The PDK used here is IHP SG13G2 with a modified .lib file: the timing, capacitance and power values were changed, while the .lef, .gds and wire RC files are unchanged. All results below are for the modified .lib, and differ from what the original PDK gives.

--- config.mk ---
export PLATFORM = ihp-sg13g2
export DESIGN_NAME = serial_tx_ctrl_flat
export DESIGN_NICKNAME = d
export VERILOG_FILES = /design/src/rtl/serial_tx_ctrl_if.sv /design/src/rtl/serial_tx_ctrl.sv /design/src/flat_wrapper.sv
export SDC_FILE = /design/constraint.sdc
export NUM_CORES = 1
export LEC_CHECK = 0
export ABC_AREA = 1
export ABC_CLOCK_PERIOD_IN_PS = 1200
export BUFFER_PORTS_ARGS = -buffer_cell sg13g2_buf_2
export CAP_MARGIN = 20
export CORE_AREA = 18 18 81 84
export DETAILED_ROUTE_END_ITERATION = 7
export DIE_AREA = 0 0 99 102
export GPL_TIMING_DRIVEN = 1
export LIB_FILES = /design/modified/sg13g2_stdcell_typ_1p20V_25C.lib
export SLEW_MARGIN = 20
export SYNTH_ARGS = -nofsm -noshare
export SYNTH_HDL_FRONTEND = slang
export SYNTH_SLANG_ARGS = --single-unit
export TNS_END_PERCENT = 50
--- constraint.sdc ---
create_clock -name CLK -period 1.2 [get_ports CLK]
set_clock_uncertainty 0.2 [all_clocks]
set_input_delay 0.36 -clock CLK [delete_from_list [all_inputs] [get_ports CLK]]
set_output_delay 0.36 -clock CLK [all_outputs]
set_load 0.02 [all_outputs]
--- src/rtl/serial_tx_ctrl_if.sv ---
`default_nettype none
// ============================================================================
//  Module      : serial_tx_ctrl_if
//  Description : Bundles the transmit request/status and port-4 strobe
//                signals exchanged with the serial transmit sequencer.
//  Revision    : 1.0  initial release
// ============================================================================
interface serial_tx_ctrl_if;
    logic start;
    logic serial_in;
    logic Lo4;
    logic Sr;
    logic tx_line;
    logic busy;
    logic done;

    modport master (
        output start,
        output serial_in,
        input  Lo4,
        input  Sr,
        input  tx_line,
        input  busy,
        input  done
    );

    modport slave (
        input  start,
        input  serial_in,
        output Lo4,
        output Sr,
        output tx_line,
        output busy,
        output done
    );
endinterface
`default_nettype wire

--- src/rtl/serial_tx_ctrl.sv ---
`default_nettype none
// ============================================================================
//  Module      : serial_tx_ctrl
//  Description : Port-4 serial transmit sequencer: loads the port register,
//                paces shift strobes at BAUD_DIV cycles per bit and drives
//                the serial line. Define SERIAL_FRAME_EN for start/stop bits.
//  Revision    : 1.0  initial release
// ============================================================================
module serial_tx_ctrl #(
    parameter int BAUD_DIV = 4,
    parameter int NBITS    = 8
) (
    input  wire logic         CLK,
    input  wire logic         CLR,
    serial_tx_ctrl_if.slave   bus
);

    localparam int c_BCNT_W = (BAUD_DIV > 1) ? $clog2(BAUD_DIV) : 1;
    localparam int c_NBIT_W = (NBITS > 1) ? $clog2(NBITS) : 1;
    localparam logic [c_BCNT_W-1:0] c_BMAX = c_BCNT_W'(BAUD_DIV - 1);
    localparam logic [c_NBIT_W-1:0] c_NMAX = c_NBIT_W'(NBITS - 1);
    localparam logic [c_BCNT_W-1:0] c_BONE = c_BCNT_W'(1);
    localparam logic [c_NBIT_W-1:0] c_NONE = c_NBIT_W'(1);

    typedef enum logic [2:0] {
        S_IDLE  = 3'd0,
        S_LOAD  = 3'd1,
`ifdef SERIAL_FRAME_EN
        S_START = 3'd2,
        S_STOP  = 3'd4,
`endif
        S_DATA  = 3'd3,
        S_DONE  = 3'd5
    } state_t;

    state_t                r_state;
    state_t                w_state_nxt;
    logic [c_BCNT_W-1:0]   r_bcnt;
    logic [c_BCNT_W-1:0]   w_bcnt_nxt;
    logic [c_NBIT_W-1:0]   r_nbit;
    logic [c_NBIT_W-1:0]   w_nbit_nxt;

    logic w_bwrap;
    logic w_last_bit;
    logic w_lo4;
    logic w_sr;
    logic w_tx;
    logic w_busy;
    logic w_done;

    assign w_bwrap    = (r_bcnt == c_BMAX);
    assign w_last_bit = (r_nbit == c_NMAX);

    always_ff @(posedge CLK or posedge CLR) begin
        if (CLR) begin
            r_state <= S_IDLE;
            r_bcnt  <= '0;
            r_nbit  <= '0;
        end else begin
            r_state <= w_state_nxt;
            r_bcnt  <= w_bcnt_nxt;
            r_nbit  <= w_nbit_nxt;
        end
    end

    // Outputs decode from registered state only, so CLR forces them at once.
    always_comb begin
        w_state_nxt = r_state;
        w_bcnt_nxt  = r_bcnt;
        w_nbit_nxt  = r_nbit;
        w_lo4       = 1'b0;
        w_sr        = 1'b0;
        w_tx        = 1'b1;
        w_busy      = 1'b1;
        w_done      = 1'b0;

        case (r_state)
            S_IDLE: begin
                w_busy = 1'b0;
                if (bus.start) begin
                    w_state_nxt = S_LOAD;
                end
            end

            S_LOAD: begin
                w_lo4      = 1'b1;
                w_bcnt_nxt = '0;
                w_nbit_nxt = '0;
`ifdef SERIAL_FRAME_EN
                w_state_nxt = S_START;
`else
                w_state_nxt = S_DATA;
`endif
            end

`ifdef SERIAL_FRAME_EN
            S_START: begin
                w_tx       = 1'b0;
                w_bcnt_nxt = w_bwrap ? '0 : r_bcnt + c_BONE;
                if (w_bwrap) begin
                    w_state_nxt = S_DATA;
                end
            end

            S_STOP: begin
                w_bcnt_nxt = w_bwrap ? '0 : r_bcnt + c_BONE;
                if (w_bwrap) begin
                    w_state_nxt = S_DONE;
                end
            end
`endif

            S_DATA: begin
                w_tx       = bus.serial_in;
                w_bcnt_nxt = w_bwrap ? '0 : r_bcnt + c_BONE;
                // The last bit is already on serial_in, so it needs no shift.
                if (w_bwrap) begin
                    if (!w_last_bit) begin
                        w_sr       = 1'b1;
                        w_nbit_nxt = r_nbit + c_NONE;
                    end else begin
                        w_nbit_nxt = '0;
`ifdef SERIAL_FRAME_EN
                        w_state_nxt = S_STOP;
`else
                        w_state_nxt = S_DONE;
`endif
                    end
                end
            end

            S_DONE: begin
                w_done      = 1'b1;
                w_state_nxt = S_IDLE;
            end

            default: begin
                w_busy      = 1'b0;
                w_state_nxt = S_IDLE;
            end
        endcase
    end

    assign bus.Lo4     = w_lo4;
    assign bus.Sr      = w_sr;
    assign bus.tx_line = w_tx;
    assign bus.busy    = w_busy;
    assign bus.done    = w_done;

endmodule
`default_nettype wire
--- src/flat_wrapper.sv ---
// flat-port wrapper written by rule: the top's interface ports become plain ports
module serial_tx_ctrl_flat 
#(
    parameter int BAUD_DIV = 4,
    parameter int NBITS    = 8
)
  (CLK, CLR, bus_start, bus_serial_in, bus_Lo4, bus_Sr, bus_tx_line, bus_busy, bus_done);
  serial_tx_ctrl_if bus_i ();
  input  wire logic CLK;
  input  wire logic CLR;
  input wire logic [$bits(bus_i.start)-1:0] bus_start;
  input wire logic [$bits(bus_i.serial_in)-1:0] bus_serial_in;
  output wire logic [$bits(bus_i.Lo4)-1:0] bus_Lo4;
  output wire logic [$bits(bus_i.Sr)-1:0] bus_Sr;
  output wire logic [$bits(bus_i.tx_line)-1:0] bus_tx_line;
  output wire logic [$bits(bus_i.busy)-1:0] bus_busy;
  output wire logic [$bits(bus_i.done)-1:0] bus_done;
  assign bus_i.start = bus_start;
  assign bus_i.serial_in = bus_serial_in;
  assign bus_Lo4 = bus_i.Lo4;
  assign bus_Sr = bus_i.Sr;
  assign bus_tx_line = bus_i.tx_line;
  assign bus_busy = bus_i.busy;
  assign bus_done = bus_i.done;
  serial_tx_ctrl #(.BAUD_DIV(BAUD_DIV), .NBITS(NBITS)) u_core (.CLK(CLK), .CLR(CLR), .bus(bus_i));
endmodule
--- ihp-sg13g2_excerpts/config.mk ---
# Excerpt of ihp-sg13g2/config.mk
# A value set with ?= is a default, which the design's own settings replace.
export DONT_USE_CELLS += \
sg13g2_lgcp_1 \
sg13g2_sighold \
sg13g2_slgcp_1 \
sg13g2_dfrbp_2
export MIN_ROUTING_LAYER    ?= Metal2
export MAX_ROUTING_LAYER    ?= Metal5
--- ihp-sg13g2_excerpts/tech.lef ---
# Excerpt of ihp-sg13g2/lef/sg13g2_tech.lef
LAYER Metal1
  TYPE ROUTING ;
  DIRECTION HORIZONTAL ;
  PITCH 0.42 ;
  WIDTH 0.16 ;
END Metal1
LAYER Metal2
  TYPE ROUTING ;
  DIRECTION VERTICAL ;
  PITCH 0.48 ;
  WIDTH 0.20 ;
END Metal2
LAYER Metal3
  TYPE ROUTING ;
  DIRECTION HORIZONTAL ;
  PITCH 0.42 ;
  WIDTH 0.20 ;
END Metal3
LAYER Metal4
  TYPE ROUTING ;
  DIRECTION VERTICAL ;
  PITCH 0.48 ;
  WIDTH 0.20 ;
END Metal4
LAYER Metal5
  TYPE ROUTING ;
  DIRECTION HORIZONTAL ;
  PITCH 0.42 ;
  WIDTH 0.20 ;
END Metal5
# Excerpt of ihp-sg13g2/lef/sg13g2_stdcell.lef
SITE CoreSite
  CLASS CORE ;
  SIZE 0.48 BY 3.78 ;
END CoreSite
--- ihp-sg13g2_excerpts/setRC.tcl ---
# Excerpt of ihp-sg13g2/setRC.tcl
# Resistance in kohm and capacitance in pF, per um of wire. Final timing uses extracted values instead.
set_layer_rc -layer Metal2 -resistance 2.53519E-03 -capacitance 1.69121E-04
set_layer_rc -layer Metal3 -resistance 1.54329E-03 -capacitance 1.82832E-04
set_layer_rc -layer Metal4 -resistance 6.31424E-04 -capacitance 1.66454E-04
set_layer_rc -layer Metal5 -resistance 6.84051E-04 -capacitance 8.57431E-05
set_wire_rc -signal -resistance 2.07259E-03 -capacitance 1.73072E-04
set_wire_rc -clock -resistance 2.48603E-03 -capacitance 1.44812E-04
--- ihp-sg13g2_excerpts/modified/cells.lib ---
/* modified .lib (not the original values) */
/* An excerpt, not the whole library; the values are the modified ones that the flow read. Cells:
   for some kinds of gate, the type with the most total area after synthesis of run 1. Some cells of
   the worst setup path after layout of run 1 are included. Delay tables are given for some arcs of
   that path, cut to the rows and columns near its slews and loads. Where several tables fit an
   arc's edges, the slowest sets its delay; tables that set no delay on this path are left out. The
   other tables are samples, cut to their first index points. Everything else is left out. */
/* /design/modified/sg13g2_stdcell_typ_1p20V_25C.lib (modified) */
library (sg13g2_stdcell_typ_1p20V_25C) {
  delay_model : table_lookup;
  capacitive_load_unit (1,pf);
  leakage_power_unit : "1pW";
  time_unit : "1ns";
  voltage_unit : "1V";
  nom_voltage : 1.2;
  power_lut_template (POWER_7x7ds1) {
    variable_1 : input_transition_time;
    variable_2 : total_output_net_capacitance;
  }
  lu_table_template (TIMING_DELAY_7x7ds1) {
    variable_1 : input_net_transition;
    variable_2 : total_output_net_capacitance;
  }
  power_lut_template (passive_POWER_7x1ds1) {
    variable_1 : input_transition_time;
  }
  cell (sg13g2_a21oi_1) {
    area : 9.072;
    cell_leakage_power : 108.753;
    pin (Y) {
      direction : "output";
      function : "!((A1*A2)+B1)";
      max_capacitance : 0.3;
      timing () {
        related_pin : "A1";
        timing_sense : negative_unate;
        timing_type : combinational;
        cell_rise (TIMING_DELAY_7x7ds1) {
          index_1 ("0.0186, 0.0966");
          index_2 ("0.001, 0.0234, 0.039");
          values ( \
            "0.0398737, 0.151898, 0.228426", \
            "0.0617506, 0.179488, 0.256376" \
          );
        }
      }
      internal_power () {
        related_pin : "B1";
        rise_power (POWER_7x7ds1) {
          index_1 ("0.0186, 0.0966, 0.174");
          index_2 ("0.001, 0.0234");
          values ( \
            "0.00266778, 0.00320006", \
            "0.00259707, 0.00290401", \
            "0.00278027, 0.00281295" \
          );
        }
      }
    }
    pin (A1) {
      direction : "input";
      capacitance : 0.0022303;
    }
    pin (A2) {
      direction : "input";
      capacitance : 0.00225662;
    }
    pin (B1) {
      direction : "input";
      capacitance : 0.00212993;
    }
  }
  cell (sg13g2_buf_2) {
    area : 9.072;
    pin (X) {
      direction : "output";
      function : "A";
      max_capacitance : 0.6;
      timing () {
        related_pin : "A";
        timing_sense : positive_unate;
        timing_type : combinational;
        cell_rise (TIMING_DELAY_7x7ds1) {
          index_1 ("0.0186, 0.0966");
          index_2 ("0.001, 0.0468");
          values ( \
            "0.0622358, 0.140084", \
            "0.103794, 0.182843" \
          );
        }
      }
    }
    pin (A) {
      direction : "input";
      capacitance : 0.00295976;
    }
  }
  cell (sg13g2_dfrbpq_1) {
    area : 48.9888;
    cell_leakage_power : 342.046;
    pin (Q) {
      direction : "output";
      function : "IQ";
      max_capacitance : 0.3;
    }
    pin (CLK) {
      direction : "input";
      capacitance : 0.00202187;
      internal_power () {
        rise_power (passive_POWER_7x1ds1) {
          index_1 ("0.0186, 0.0966");
          values ( \
            "0.00894791, 0.00863501" \
          );
        }
      }
    }
    pin (D) {
      direction : "input";
      capacitance : 0.00103632;
    }
    pin (RESET_B) {
      direction : "input";
      capacitance : 0.00371326;
    }
    ff (IQ,IQN) {
      clear : "RESET_B'";
      clocked_on : "CLK";
      next_state : "D";
    }
  }
  cell (sg13g2_dfrbpq_2) {
    area : 50.8032;
    pin (Q) {
      direction : "output";
      function : "IQ";
      max_capacitance : 0.6;
      timing () {
        related_pin : "CLK";
        timing_sense : non_unate;
        timing_type : rising_edge;
        cell_fall (TIMING_DELAY_7x7ds1) {
          index_1 ("0.0186, 0.0966");
          index_2 ("0.001, 0.0468");
          values ( \
            "0.248526, 0.341462", \
            "0.304516, 0.397344" \
          );
        }
      }
    }
    pin (CLK) {
      direction : "input";
      capacitance : 0.00202871;
    }
    pin (D) {
      direction : "input";
      capacitance : 0.00103899;
    }
    pin (RESET_B) {
      direction : "input";
      capacitance : 0.00374543;
    }
    ff (IQ,IQN) {
      clear : "RESET_B'";
      clocked_on : "CLK";
      next_state : "D";
    }
  }
  cell (sg13g2_inv_1) {
    area : 5.4432;
    cell_leakage_power : 66.1534;
    pin (Y) {
      direction : "output";
      function : "!(A)";
      max_capacitance : 0.3;
    }
    pin (A) {
      direction : "input";
      capacitance : 0.00246601;
    }
  }
  cell (sg13g2_inv_4) {
    area : 10.8864;
    pin (Y) {
      direction : "output";
      function : "!(A)";
      max_capacitance : 1.2;
      timing () {
        related_pin : "A";
        timing_sense : negative_unate;
        timing_type : combinational;
        cell_rise (TIMING_DELAY_7x7ds1) {
          index_1 ("0.0186, 0.0966");
          index_2 ("0.001, 0.0936");
          values ( \
            "0.0140364, 0.0709041", \
            "0.0260954, 0.106532" \
          );
        }
      }
    }
    pin (A) {
      direction : "input";
      capacitance : 0.00965015;
    }
  }
  cell (sg13g2_nand2_2) {
    area : 10.8864;
    cell_leakage_power : 110.811;
    pin (Y) {
      direction : "output";
      function : "!(A*B)";
      max_capacitance : 0.6;
      timing () {
        related_pin : "B";
        timing_sense : negative_unate;
        timing_type : combinational;
        cell_fall (TIMING_DELAY_7x7ds1) {
          index_1 ("0.0186, 0.0966");
          index_2 ("0.001, 0.0468, 0.078");
          values ( \
            "0.0496389, 0.197114, 0.295522", \
            "0.0848861, 0.251826, 0.351294" \
          );
        }
      }
    }
    pin (A) {
      direction : "input";
      capacitance : 0.00458513;
    }
    pin (B) {
      direction : "input";
      capacitance : 0.00468477;
    }
  }
  cell (sg13g2_nor2_1) {
    area : 7.2576;
    cell_leakage_power : 64.6803;
    pin (Y) {
      direction : "output";
      function : "!(A+B)";
      max_capacitance : 0.3;
      internal_power () {
        related_pin : "B";
        rise_power (POWER_7x7ds1) {
          index_1 ("0.0186, 0.0966");
          index_2 ("0.001, 0.0234");
          values ( \
            "0.00266232, 0.00316028", \
            "0.00256289, 0.00285839" \
          );
        }
      }
    }
    pin (A) {
      direction : "input";
      capacitance : 0.00319271;
    }
    pin (B) {
      direction : "input";
      capacitance : 0.00306501;
    }
  }
  cell (sg13g2_nor2_2) {
    area : 10.8864;
    pin (Y) {
      direction : "output";
      function : "!(A+B)";
      max_capacitance : 0.3;
      timing () {
        related_pin : "B";
        timing_sense : negative_unate;
        timing_type : combinational;
        cell_rise (TIMING_DELAY_7x7ds1) {
          index_1 ("0.0186, 0.0966");
          index_2 ("0.001, 0.0234");
          values ( \
            "0.0375837, 0.120174", \
            "0.0624177, 0.161223" \
          );
        }
      }
    }
    pin (A) {
      direction : "input";
      capacitance : 0.00609349;
    }
    pin (B) {
      direction : "input";
      capacitance : 0.00588454;
    }
  }
  cell (sg13g2_o21ai_1) {
    area : 9.072;
    cell_leakage_power : 100.046;
    pin (Y) {
      direction : "output";
      function : "!((A1+A2)*B1)";
      max_capacitance : 0.3;
      timing () {
        related_pin : "B1";
        timing_sense : negative_unate;
        timing_type : combinational;
        when : "(!A1 * A2)";
        cell_fall (TIMING_DELAY_7x7ds1) {
          index_1 ("0.0186, 0.0966");
          index_2 ("0.001, 0.0234");
          values ( \
            "0.0283952, 0.116642", \
            "0.0477264, 0.153362" \
          );
        }
      }
    }
    pin (A1) {
      direction : "input";
      capacitance : 0.00313554;
    }
    pin (A2) {
      direction : "input";
      capacitance : 0.00310676;
    }
    pin (B1) {
      direction : "input";
      capacitance : 0.00298496;
    }
  }
}
(results with the modified .lib)
* Cells and area after synthesis of run 1, for the excerpt's cell types *
cells by type
  cell type                     number  area of all instances (um^2)
  dfrbpq_1                      8       391.9
  a21oi_1                       8       72.6
  nor2_1                        10      72.6
  inv_1                         8       43.5
  nand2_2                       3       32.7
  o21ai_1                       2       18.1
  inv_4                         1       10.9
  types not in the excerpt (8)  10      97.9
  total                         50      740.2

* Cell delays on the worst setup path of the routed design of run 1 *
Extracted parasitics: loads include the wires, and delays are computed at the effective capacitance, not at the whole load.

start of the path
  path kind = reg2out
  clock arrival at the launching flip-flop = 0.1675 ns

arcs
  cell type  pins      transitions   wire delay to the input (ns)  input slew (ns)  load (pF)  cell delay (ns)  arrival at the output (ns)
  dfrbpq_2   CLK to Q  rise to fall  0.0000                        0.0462           0.0142     0.2951           0.4626
  inv_4      A to Y    fall to rise  0.0001                        0.0518           0.0083     0.0244           0.4871
  nand2_2    B to Y    rise to fall  0.0001                        0.0184           0.0105     0.0800           0.5672
  nor2b_2    A to Y    fall to rise  0.0001                        0.0696           0.0116     0.0940           0.6613
  o21ai_1    B1 to Y   rise to fall  0.0001                        0.0855           0.0103     0.0877           0.7491
  nor2_2     B to Y    fall to rise  0.0001                        0.0730           0.0041     0.0678           0.8170
  buf_2      A to X    rise to rise  0.0000                        0.0538           0.0241     0.1203           0.9373

end of the path
  arrival = 0.9378 ns
  required time = 0.6400 ns
  slack = -0.2978 ns

(results with the modified .lib)
==> results.md, run 1 <==
Status:
- The flow ran to the end, but the final reports show violations.
- The checks that failed: setup timing.

Worst hold path:
- The cell depth of the worst hold path is 2.
- The worst hold path begins at u_core.r_bcnt[1].
- The path with the worst hold slack has its endpoint at u_core.r_bcnt[1].
- The worst hold path belongs to the class reg2reg.

Logic synthesis:
- After synthesis, the cell types taking the most area are sg13g2_dfrbpq_1 53%, sg13g2_a21oi_1 9.8%, sg13g2_nor2_1 9.8%.
- The count of cell types in the netlist is 15.
- Summed over all instances, the cell type with the most area after synthesis is sg13g2_dfrbpq_1.
- Of the total synthesized cell area, the portion taken by XOR and XNOR cells is 0.
- The share of cell area taken by muxes after synthesis is 0.
- Synthesis produced a netlist with a net count of 54.
- The yosys synthesis warning count is 1.
- The complex-gate fraction of the synthesized area was 0.154.
- Synthesis produced 50 cells.
- The main combinational cell family by area after synthesis is simple AND/OR/NAND/NOR gates.
- Of the post-synthesis cell area, the dominant cell type holds 0.529.
- Dividing the synthesized area by the synthesized cell count gives 14.8 um^2.
- After synthesis the netlist holds a flip-flop and latch count of 8.
- Of the total synthesized cell area, the portion taken by AND, OR, NAND and NOR gates is 0.243.
- After synthesis the cells add up to 740 um^2.
- The sequential element share of the synthesized area is 0.529.

Pwr:
- Summed over all cells, the static leakage comes to 134 nW.
- The worst ir drop on vdd is 0.00435 V.
- The power per standard cell area is 1120 mW/mm^2.

Finish:
- The repair_antennas step left the layout with diodes totalling 0.
- At the end of the flow, the number of nets in the layout was 81.
- The number of filler cells placed in the layout is 294.
- The area growth from synthesis to layout is 34.8%.
- Of the cells placed in the final design, the portion with a size suffix greater than 1 is 0.342.

Floorplan:
- The count of pins on the block boundary is 9.
- The floorplan has 17 rows.
- The die outline width is 99 um.
- During tapcell insertion the tool placed 0 well taps.
- In this run the standard cell core region covers 0.00401 mm^2.
- The initial utilization of the core area, before any placement, comes to 0.185.
- The area of the die is 0.0101 mm^2.
- The height of the die is 102 um.

Timing:
- The number of endpoints failing setup at the final stage is 8.
- The actual slew at the worst max-slew pin is 0.153 ns.
- The minimum clock period after layout is 1.50 ns.
- The final number of max-transition violations came to 0.
- Setup repair after global routing could not meet its margin everywhere.
- The max-fanout violation count is 0.
- Headroom to the max-slew limit came out at 0.939.
- The number of hold-slack violations in the final timing report is 0.
- The sum of negative setup slack is -1.19 ns.
- Of the available clock period, the critical path in the final layout requires 1.25.
- The worst-case setup margin in the final layout is -0.298 ns.
- Static timing analysis puts the maximum clock frequency at 668 MHz.

Setup path:
- The worst-case register-to-register setup slack is -0.02 ns.
- The data arrival at the endpoint of the critical path is 0.94 ns.
- In this run the critical register-to-register path is captured at u_core.r_nbit[1].
- The launching instance or port of the critical path is u_core.r_state[2].
- The category of the critical setup timing path is reg2out.
- Data on the critical path is required at its endpoint by 0.64 ns.
- The launching point of the worst reg2reg path is u_core.r_state[2].
- Measured in cells, the most critical reg-to-reg path has a length of 7.
- The nature of the critical path startpoint is a flip-flop.
- In this run the worst path has a maximum fanout of 3.
- The worst setup path is captured at a primary output.

CTS:
- The deepest clock path buffer count is 2.
- The tree is rooted in a sg13g2_buf_2.
- TritonCTS built the clock tree.
- For this design, the CTS-stage hold fixing added 0 buffers.
- The tree built by TritonCTS fans out to 8 sinks.
- The register clock-pin slew on the reported worst setup and hold paths is 0.05 ns.
- The level count of the clock H-tree is 1.
- The insertion delay of the later-clocked pin in the worst-skew pair is 0.17 ns.
- The TritonCTS buffer count is 3.

Job:
- The max-capacitance violation count is 0.

Route:
- The count of nets left with antenna violations once routing finished came out at 0.
- The post-route DRC violation count is 0.
- The sum of routed wire length over all layers is 1380 um.
- Detailed routing inserted a total of 397 vias.
- Using the TritonRoute via totals, the vias-per-cell ratio works out to 5.22.
- After the first detailed-routing iteration, the DRC count stood at 47.
- The routed wirelength normalized by instance count is 18.1 um.
- The number of search-and-repair iterations in the first detailed-routing pass is 3.

Global route:
- Entering global routing, the biggest net connects 9 pins.
- For this run, the total global-route usage over all layers was measured as 0.0225.
- The number of antenna violations at the first check in global routing is 0.
- The total grt overflow is 0.
- The number of global-route vias before repair is 420.
- The first global-routing pass estimated 2380 um of wire.

Placement:
- The count of buffers added on input and output ports is 8.
- The placer's final routability congestion estimate is 0.457.
- After legalization and detailed placement, the total HPWL measured 1060 um.
- At the placement stage, the worst setup path has a slack of -0.0937 ns.
[layout make-up]
class                   instances  area, um^2  area share
multi-input cells              33         321       0.322
clock buffers                   3        27.2      0.0273
repair buffers                 22         192       0.193
flip-flops and latches          8         397       0.398
inverters                       9        54.4      0.0545
clock inverters                 1        5.44     0.00545
[how the worst max path moves through the flow]
stage          slack [ns]     endpoint  depth (start not counted)
6_report            -0.30       bus_Sr                          6
5_1_grt             -0.35       bus_Sr                          6
4_1_cts             -0.31       bus_Sr                          6
3_5_place_dp        -0.09       bus_Sr                          6
3_3_place_gp        -0.07       bus_Sr                          6
2_1_floorplan       -0.09  bus_tx_line                          4
[per-layer routing]
layer | track usage | routed length [um] | vias up
Metal4 | 0.00141 | 45 | 0
Metal3 | 0.0334 | 575 | 10
Metal1 | - | - | 217
Metal2 | 0.0578 | 754 | 170
Metal5 | 0 | 0 | -
[cell usage after synthesis, drive strengths merged]
master	instances
a21o	1
a21oi	8
a22oi	1
dfrbpq	8
inv	9
nand2	4
nand2b	1
nand3	1
nor2	10
nor2b	3
nor3	2
o21ai	2
[registers in the layout, summed over array words and instances (netlist names)]
register	cells
u_core.r_nbit	3
u_core.r_state	3
u_core.r_bcnt	2
[per-stage QoR]
step | hold WS, ns | power (mW) | std cells | cell area [um^2] | utilization
floorplan | 0.164 | 0.711 | 50 | 749 | -
finish | 0.205 | 1.12 | 76 | 998 | 0.249
detailed placement | 0.184 | 0.928 | 71 | 918 | 0.229
global route | 0.251 | 1.21 | 76 | 998 | 0.249
global placement | 0.179 | 0.918 | 71 | 918 | 0.229
CTS | 0.207 | 1.12 | 76 | 985 | 0.246
[critical path: stages (launching register included)]
cell	delay, ns
sg13g2_dfrbpq_2	0.30
sg13g2_inv_4	0.02
sg13g2_nand2_2	0.08
sg13g2_nor2b_2	0.09
sg13g2_o21ai_1	0.09
sg13g2_nor2_2	0.07
sg13g2_buf_2	0.12
[cells by family after synthesis]
logic type / after synthesis
buffers and inverters: 9
AOI/OAI and AO/OA: 12
and+or+nand+nor: 21
DFF: 8
[cells in the final DEF, fill, tap and decap left out, types with 3 or more instances in the layout]
| cell | synthesis | routed |
|---|---|---|
| sg13g2_inv_1 | 8 | 9 |
| sg13g2_nand2_2 | 3 | 3 |
| sg13g2_dfrbpq_2 | 0 | 3 |
| sg13g2_a21oi_1 | 8 | 7 |
| sg13g2_buf_2 | 0 | 12 |
| sg13g2_dfrbpq_1 | 8 | 5 |
| sg13g2_buf_1 | 0 | 12 |
| sg13g2_nor2_1 | 10 | 8 |
[power by group]
part           switching (mW)  total, mW  internal [mW]
registers              0.0397      0.456          0.416
clock network          0.0536      0.125         0.0714
logic                   0.254      0.539          0.286
total                   0.347       1.12          0.773
[timing repair]
action                                  in CTS  in global routing
endpoints found under the hold margin        0                  0
pin swaps                                    1                  1
endpoints found under the setup margin       9                 12
gates resized for setup                      5                  2
setup buffers                                1                  1
Power figures use the tool's default switching activity.
==> run 2, diff against run 1 <==
ABC_CLOCK_PERIOD_IN_PS = 1400   (was 1200)
clock period = 1.4 ns   (was 1.2 ns; I/O delays follow)
(results with the modified .lib)
==> results.md, run 2 (synthesized netlist as in run 1, its figures left out) <==
Placement:
- The worst-case setup slack after placement is -0.0187 ns.
- At the end of routability-driven placement, the weighted congestion stood at 0.457.
- The count of buffers from port buffering is 8.
- The half-perimeter wire length after placement is 1010 um.

Floorplan:
- The tap cell instance count is 0.
- The die is 99 um wide.
- The placeable core region is 0.00401 mm^2.
- The floorplan has 17 rows.
- The area of the die is 0.0101 mm^2.
- The height of the die is 102 um.
- In this run the count of I/O pins placed on the die edge is 9.
- The initial standard-cell utilization of the core is 0.185.

Finish:
- The area growth from synthesis to layout is 26.5%.
- The fraction of layout instances using a drive strength above 1 is 0.274.
- The library cells used most frequently in the layout, excluding fill and tap cells, are 12 x sg13g2_buf_2, 11 x sg13g2_buf_1, 9 x sg13g2_nor2_1.
- The number of antenna repair diodes is 0.
- For this run, the share of the core covered by cells in the final layout is 0.233.
- The largest registers in the layout are u_core.r_nbit (3), u_core.r_state (3), u_core.r_bcnt (2).
- The library cell used most frequently in the layout, excluding fill and tap cells, is sg13g2_buf_2.
- The number of filler cells placed in the layout is 295.
- The final net count is 79.

Route:
- Once detail routing completed, the nets flagged for antenna violations numbered 0.
- For this run, design rule violations remaining after detail routing come to 0.
- For this run, the detailed router's first-pass iteration total came to 2.
- For this block, the routed nets add up to 1250 um of wire.
- The routed wirelength normalized by instance count is 17.1 um.
- The routed via count is 374.
- The post-detailed-route via-to-cell ratio is 5.12.
- After the first detailed-routing iteration, the DRC count stood at 17.

Setup path:
- In this run the number of cells on the critical path is 6.
- Data arrives at the worst endpoint at 0.97 ns.
- The maximum fanout encountered on the critical timing path is 3.
- Traced cell by cell, the critical path runs through inv_4 -> nand2_2 -> nor2b_2 -> o21ai_1 -> nor2_2 -> buf_2.
- The category of the critical setup timing path is reg2out.
- The critical-path cell with the highest stage delay is sg13g2_dfrbpq_2.
- The data required time of the worst path is 0.78 ns.
- The number of buffers and inverters on the critical path is 2.
- In this design, the stage delay of the slowest critical-path cell is 0.30 ns.
- The worst setup path is captured at a primary output.
- On the critical path the largest part of the delay comes from flip-flops.
- The worst setup path is launched from a flip-flop.
- Counting cells, the worst reg-to-reg path comes to 5.

CTS:
- The quantity of hold-fixing buffers added after cts is 0.
- Counting every sink on the clock net gives 8.
- TritonCTS created 3 clock buffers.
- The deepest clock path buffer count is 2.
- The insertion delay of the later-clocked pin in the worst-skew pair is 0.16 ns.
- The CTS tree is built.
- Clock-pin slew was measured on the worst setup and hold paths at 0.05 ns.
- CTS built an H-tree with a depth of 1.
- CTS placed an instance of sg13g2_buf_2 at the clock tree root.

Job:
- Max-cap violations in this run came to 0.

Timing:
- At the pin with the least slew margin, the transition time is 0.166 ns.
- The max-fanout violation count is 0.
- The share of the clock period used by the worst path is 1.13.
- In the final timing run, aggregate negative setup slack is -0.519 ns.
- Subtracting the final worst setup slack from the clock period gives 1.59 ns.
- The worst-case setup margin in the final layout is -0.185 ns.
- Based on the critical path, the design can be clocked at up to 631 MHz.
- The number of hold-slack violations in the final timing report came to 0.
- Setup repair after global routing could not meet its margin everywhere.
- Headroom to the max-slew limit came out at 0.934.
- The number of endpoints failing setup at the final stage is 5.
- The final number of max-transition violations is 0.
- The final hold slack is 0.209 ns.

Pwr:
- Of the total power, registers draw 0.440.
- Of the total power, the share spent switching nets is 0.305.
- The worst ir drop on vdd is 0.00254 V.
- The share of total power in combinational logic is 0.448.
- Summed over all cells, the static leakage comes to 136 nW.
- The clock share of power is 0.112.
- The switching power of the nets is 269 uW.
- The power per standard cell area is 943 mW/mm^2.
- Internal power comes to 613 uW.

Status:
- The flow ran to the end, but the final reports show violations.
- The checks that failed: setup timing.

Global route:
- The number of global-route vias before repair is 392.
- The number of antenna violations at the first check in global routing is 0.
- The first global-routing pass estimated 2160 um of wire.
- The pin count of the biggest net entering global routing is 9.
- The overall routing resource usage is 0.0204.
- The total grt overflow is 0.

Worst hold path:
- The worst hold path passes through 2 cells.
- The min-delay analysis places its worst path in the category reg2reg.
run 2: cell types whose count changed in the layout (fill, tap and decap cells not counted), sizes merged:
cell / before / now
buf: 25 / 23
inv: 10 / 9
run 2: path summary, 6_finish.rpt:
kind	from	to	slack [ns]
worst max-delay path	u_core.r_state[2]	bus_Sr	-0.19
worst min-delay path	u_core.r_bcnt[1]	u_core.r_bcnt[1]	0.21
worst max register to register	u_core.r_bcnt[0]	u_core.r_nbit[1]	0.15
worst min register to register	u_core.r_bcnt[1]	u_core.r_bcnt[1]	0.21
max in group asynchronous	CLR	u_core.r_bcnt[0]	0.53
min in group asynchronous	CLR	u_core.r_state[2]	0.43
run 2: worst register-to-register path: stages (launching register included):
cell and delay (ns):
sg13g2_dfrbpq_1 0.33, sg13g2_nand2_2 0.12, sg13g2_buf_1 0.13, sg13g2_a21oi_1 0.13, sg13g2_o21ai_1 0.08, sg13g2_nor2b_1 0.10
run 2: layout make-up:
cell class              instances  area, um^2  share of cell area
repair buffers                 20         161               0.172
flip-flops and latches          8         396               0.422
inverters                       9        54.4              0.0581
clock buffers                   3        27.2              0.0291
multi-input cells              33         298               0.318
run 2: repair_timing:
action	in CTS	in global routing
setup buffers	3	2
cloned	0	0
endpoints found under the setup margin	5	5
pin swaps	0	1
gates resized for setup	2	1
run 2: power groups by stage:
stage | Clock, mW | Sequential, mW | Combinational [mW]
CTS | 0.103 | 0.386 | 0.387
global placement | 0 | 0.385 | 0.347
detailed placement | 0 | 0.389 | 0.355
global route | 0.116 | 0.395 | 0.445
floorplan | 0 | 0.395 | 0.209
finish | 0.0989 | 0.388 | 0.395
run 2: stage by stage:
| stage | power [mW] | instance area, um^2 | cells |
|---|---|---|---|
| floorplan | 0.604 | 744 | 50 |
| global placement | 0.733 | 867 | 65 |
| detailed placement | 0.743 | 867 | 65 |
| CTS | 0.877 | 920 | 71 |
| global route | 0.956 | 936 | 73 |
| finish | 0.883 | 936 | 73 |
run 2: metal layers:
layer	routed length [um]	track usage
Metal5	0	0
Metal4	3	0
Metal3	586	0.0372
Metal2	655	0.0451
==> run 3, diff against run 2 <==
ABC_AREA = 0   (was 1)
(results with the modified .lib)
==> results.md, run 3 <==
CTS:
- After clock tree synthesis, the clock-pin slew on the worst setup and hold paths is 0.05 ns.
- The TritonCTS buffer count is 3.
- CTS built an H-tree with a depth of 1.
- The CTS tree is built.
- The deepest clock path buffer count is 2.
- The clock tree root driver cell is sg13g2_buf_2.
- The number of sinks on the clock net is 8.
- The insertion delay of the later-clocked pin in the worst-skew pair is 0.17 ns.

Finish:
- After the last flow step, the layout net total stands at 78.
- The top cell types in the final layout, fill and taps aside, are 17 x sg13g2_buf_2, 9 x sg13g2_buf_1, 7 x sg13g2_dfrbpq_1.
- In the final layout, the registers with the most flip-flops are u_core.r_nbit (3), u_core.r_state (3), u_core.r_bcnt (2).
- In the final layout, the share of cells above drive strength 1 is 0.356.
- The number of antenna repair diodes is 0.
- The library cell used most frequently in the layout, excluding fill and tap cells, is sg13g2_buf_2.
- Relative to the synthesized area, the layout overhead comes to 39.1%.
- The finished layout holds 73 standard cells, fillers aside.

Setup path:
- The slowest stage of the critical path belongs to the cell sg13g2_dfrbpq_1.
- The largest single stage delay on the critical path is 0.29 ns.
- The nature of the critical path startpoint is a flip-flop.
- The worst setup path is captured at a primary output.
- The most frequent cell on the critical path is sg13g2_buf_2.
- The data arrival at the endpoint of the critical path is 1.00 ns.
- The buffering stage count on the worst path with inverters included is 2.
- Along the worst path, the maximum fanout reaches 2.
- The critical path in this run is classified as reg2out.
- Broken down by cell family, the worst path's largest delay share belongs to flip-flops.
- For the worst setup path, the data required time is 0.78 ns.
- The critical path goes through nand3b_1 -> buf_2 -> nor3_2 -> buf_2.

Route:
- The sum of routed wire length over all layers is 1520 um.
- In the routed design, unresolved DRC markers number 0.
- In this run, the number of DRC markers left after iteration 0 of detailed routing was 24.
- The routed via count is 393.
- Dividing the detail-routed via count by the number of cells gives 5.38.
- The post-route antenna net violation count is 0.
- For this run, the detailed router's first-pass iteration total came to 3.
- Dividing the detail-routed wire length by the instance count gives 20.9 um.

Status:
- The checks that failed: setup timing.
- The run finished, with violations left.

Placement:
- The placer's final routability congestion estimate is 0.460.
- Detailed placement finished with a half-perimeter wire length of 1150 um.
- The worst-case setup slack after placement is -0.110 ns.
- The number of cells in the design after placement is 63.
- Buffers placed on the I/O ports in this run total 8.

Global route:
- For this run, the total global-route usage over all layers was measured as 0.0232.
- The number of global-route vias before repair is 388.
- Entering global routing, the biggest net connects 9 pins.
- The number of antenna violations at the first check in global routing came to 0.
- The global-route wire length before repair is 2400 um.
- For this run the aggregate overflow at the end of global routing stands at 0.

Floorplan:
- The die outline width is 99 um.
- The die covers 0.0101 mm^2.
- The initial standard-cell utilization of the core is 0.185.
- For this design the top-level I/O count stands at 9.
- The flow inserted 0 tap cells.
- The placeable core region is 0.00401 mm^2.
- The height of the die is 102 um.
- The number of placement rows is 17.

Timing:
- The final number of max-transition violations is 0.
- The max-fanout violation count came to 0.
- The final hold slack is 0.242 ns.
- Setup repair after global routing could not meet its margin everywhere.
- The number of endpoints failing setup at the final stage is 6.
- The actual slew at the worst max-slew pin is 0.179 ns.
- Counting I/O delays and the setup requirement, the final critical path takes 1.62 ns.
- Of the available clock period, the critical path in the final layout requires 1.16.
- The remaining max-slew budget at the tightest pin is 0.929.
- Setup slack on the critical path of the routed design comes to -0.218 ns.
- Static timing analysis puts the maximum clock frequency at 618 MHz.
- The number of hold-slack violations in the final timing report was 0.

Logic synthesis:
- The sequential element share of the synthesized area is 0.528.
- The number of nets in the synthesized netlist is 49.
- The post-synthesis instance total is 45.
- The average cell area after synthesis is 16.5 um^2.
- Ranked by total cell area, the synthesized netlist is headed by sg13g2_dfrbpq_1 53%, sg13g2_nand2b_1 3.7%, sg13g2_nand3_1 3.7%.
- For this run, the number of Yosys warnings is 1.
- The most used standard cell by instance count after synthesis is sg13g2_dfrbpq_1.
- In this run, synthesis produced a sequential element count of 8.
- The main flop type after synthesis is sg13g2_dfrbpq_1.
- The largest total area in the synthesized netlist belongs to sg13g2_dfrbpq_1.
- The synthesized netlist occupies a cell area of 742 um^2.
- The synthesized netlist contains 20 unique library cells.
- The area share of the leading cell type in the synthesized netlist is 0.528.

Worst hold path:
- The tightest min-delay check is of the reg2reg type.

Pwr:
- The worst ir drop on vdd is 0.00343 V.
- For this design the ratio of total power to cell area is 1010 mW/mm^2.
- After layout, the design draws a total of 1.05 mW.
- The analysis attributes to cell leakage a power of 133 nW.

Job:
- The max-capacitance violation count is 0.
-- run 3: cell count changes after synthesis, moves of 3 or more --
cell / change
sg13g2_a21oi_1: -6
sg13g2_nor2_1: -7
sg13g2_inv_1: -5
sg13g2_nand2_2: -3
-- run 3: routing by layer --
layer,global-route usage,vias up,wire [um]
Metal5,0,-,0
Metal4,0,0,28
Metal3,0.0383,6,708
Metal2,0.0559,168,786
Metal1,-,219,-
-- run 3: worst paths after layout --
path / from / endpoint / slack, ns / cells after the start
max in group asynchronous: CLR / u_core.r_bcnt[0] / 0.52 / 2
setup reg to reg: u_core.r_state[2] / u_core.r_nbit[2] / -0.04 / 6
hold reg to reg: u_core.r_bcnt[1] / u_core.r_bcnt[1] / 0.24 / 2
setup / recovery: u_core.r_state[0] / bus_Sr / -0.22 / 4
hold / removal: u_core.r_bcnt[1] / u_core.r_bcnt[1] / 0.24 / 2
min in group asynchronous: CLR / u_core.r_nbit[1] / 0.44 / 2
-- run 3: per-stage QoR --
stage	TNS [ns]	utilization	cell area [um^2]
after floorplan	-0.135	-	751
after global placement	-0.0661	0.223	893
after detailed placement	-0.252	0.223	893
after CTS	-0.855	0.239	958
after global routing	-1.56	0.257	1030
final	-0.941	0.257	1030
-- run 3: cells by family after synthesis --
logic type | share of synthesized area
compound gates | 0.110
flops | 0.528
buf+inv | 0.0416
simple gates | 0.320
-- run 3: area by class of cell --
cell class                      instances  area (um^2)
Timing Repair Buffer                   25          230
Multi-Input combinational cell         33          359
Fill cell                             288         2980
Clock inverter                          1         5.44
Clock buffer                            3         27.2
Sequential cell                         8          394
Inverter                                3         16.3
-- run 3: repair_timing --
action / 4_1_cts / 5_1_grt
resized for setup: 4 / 10
setup endpoints to repair: 7 / 8
hold buffers: 0 / 0
cloned: 0 / 0
setup buffers: 3 / 5
pin swaps: 3 / 4
-- run 3: where the power goes --
| group | internal (mW) | switching (mW) |
|---|---|---|
| combinational | 0.300 | 0.246 |
| sequential | 0.356 | 0.0383 |
| clock | 0.0612 | 0.0465 |
-- run 3: worst reg2reg max path, delay by kind of cell, from the launching register on --
kind / cells / stage delay [ns]
and+or+nand+nor: 3 / 0.49
DFF: 1 / 0.27
buffers and inverters: 3 / 0.30
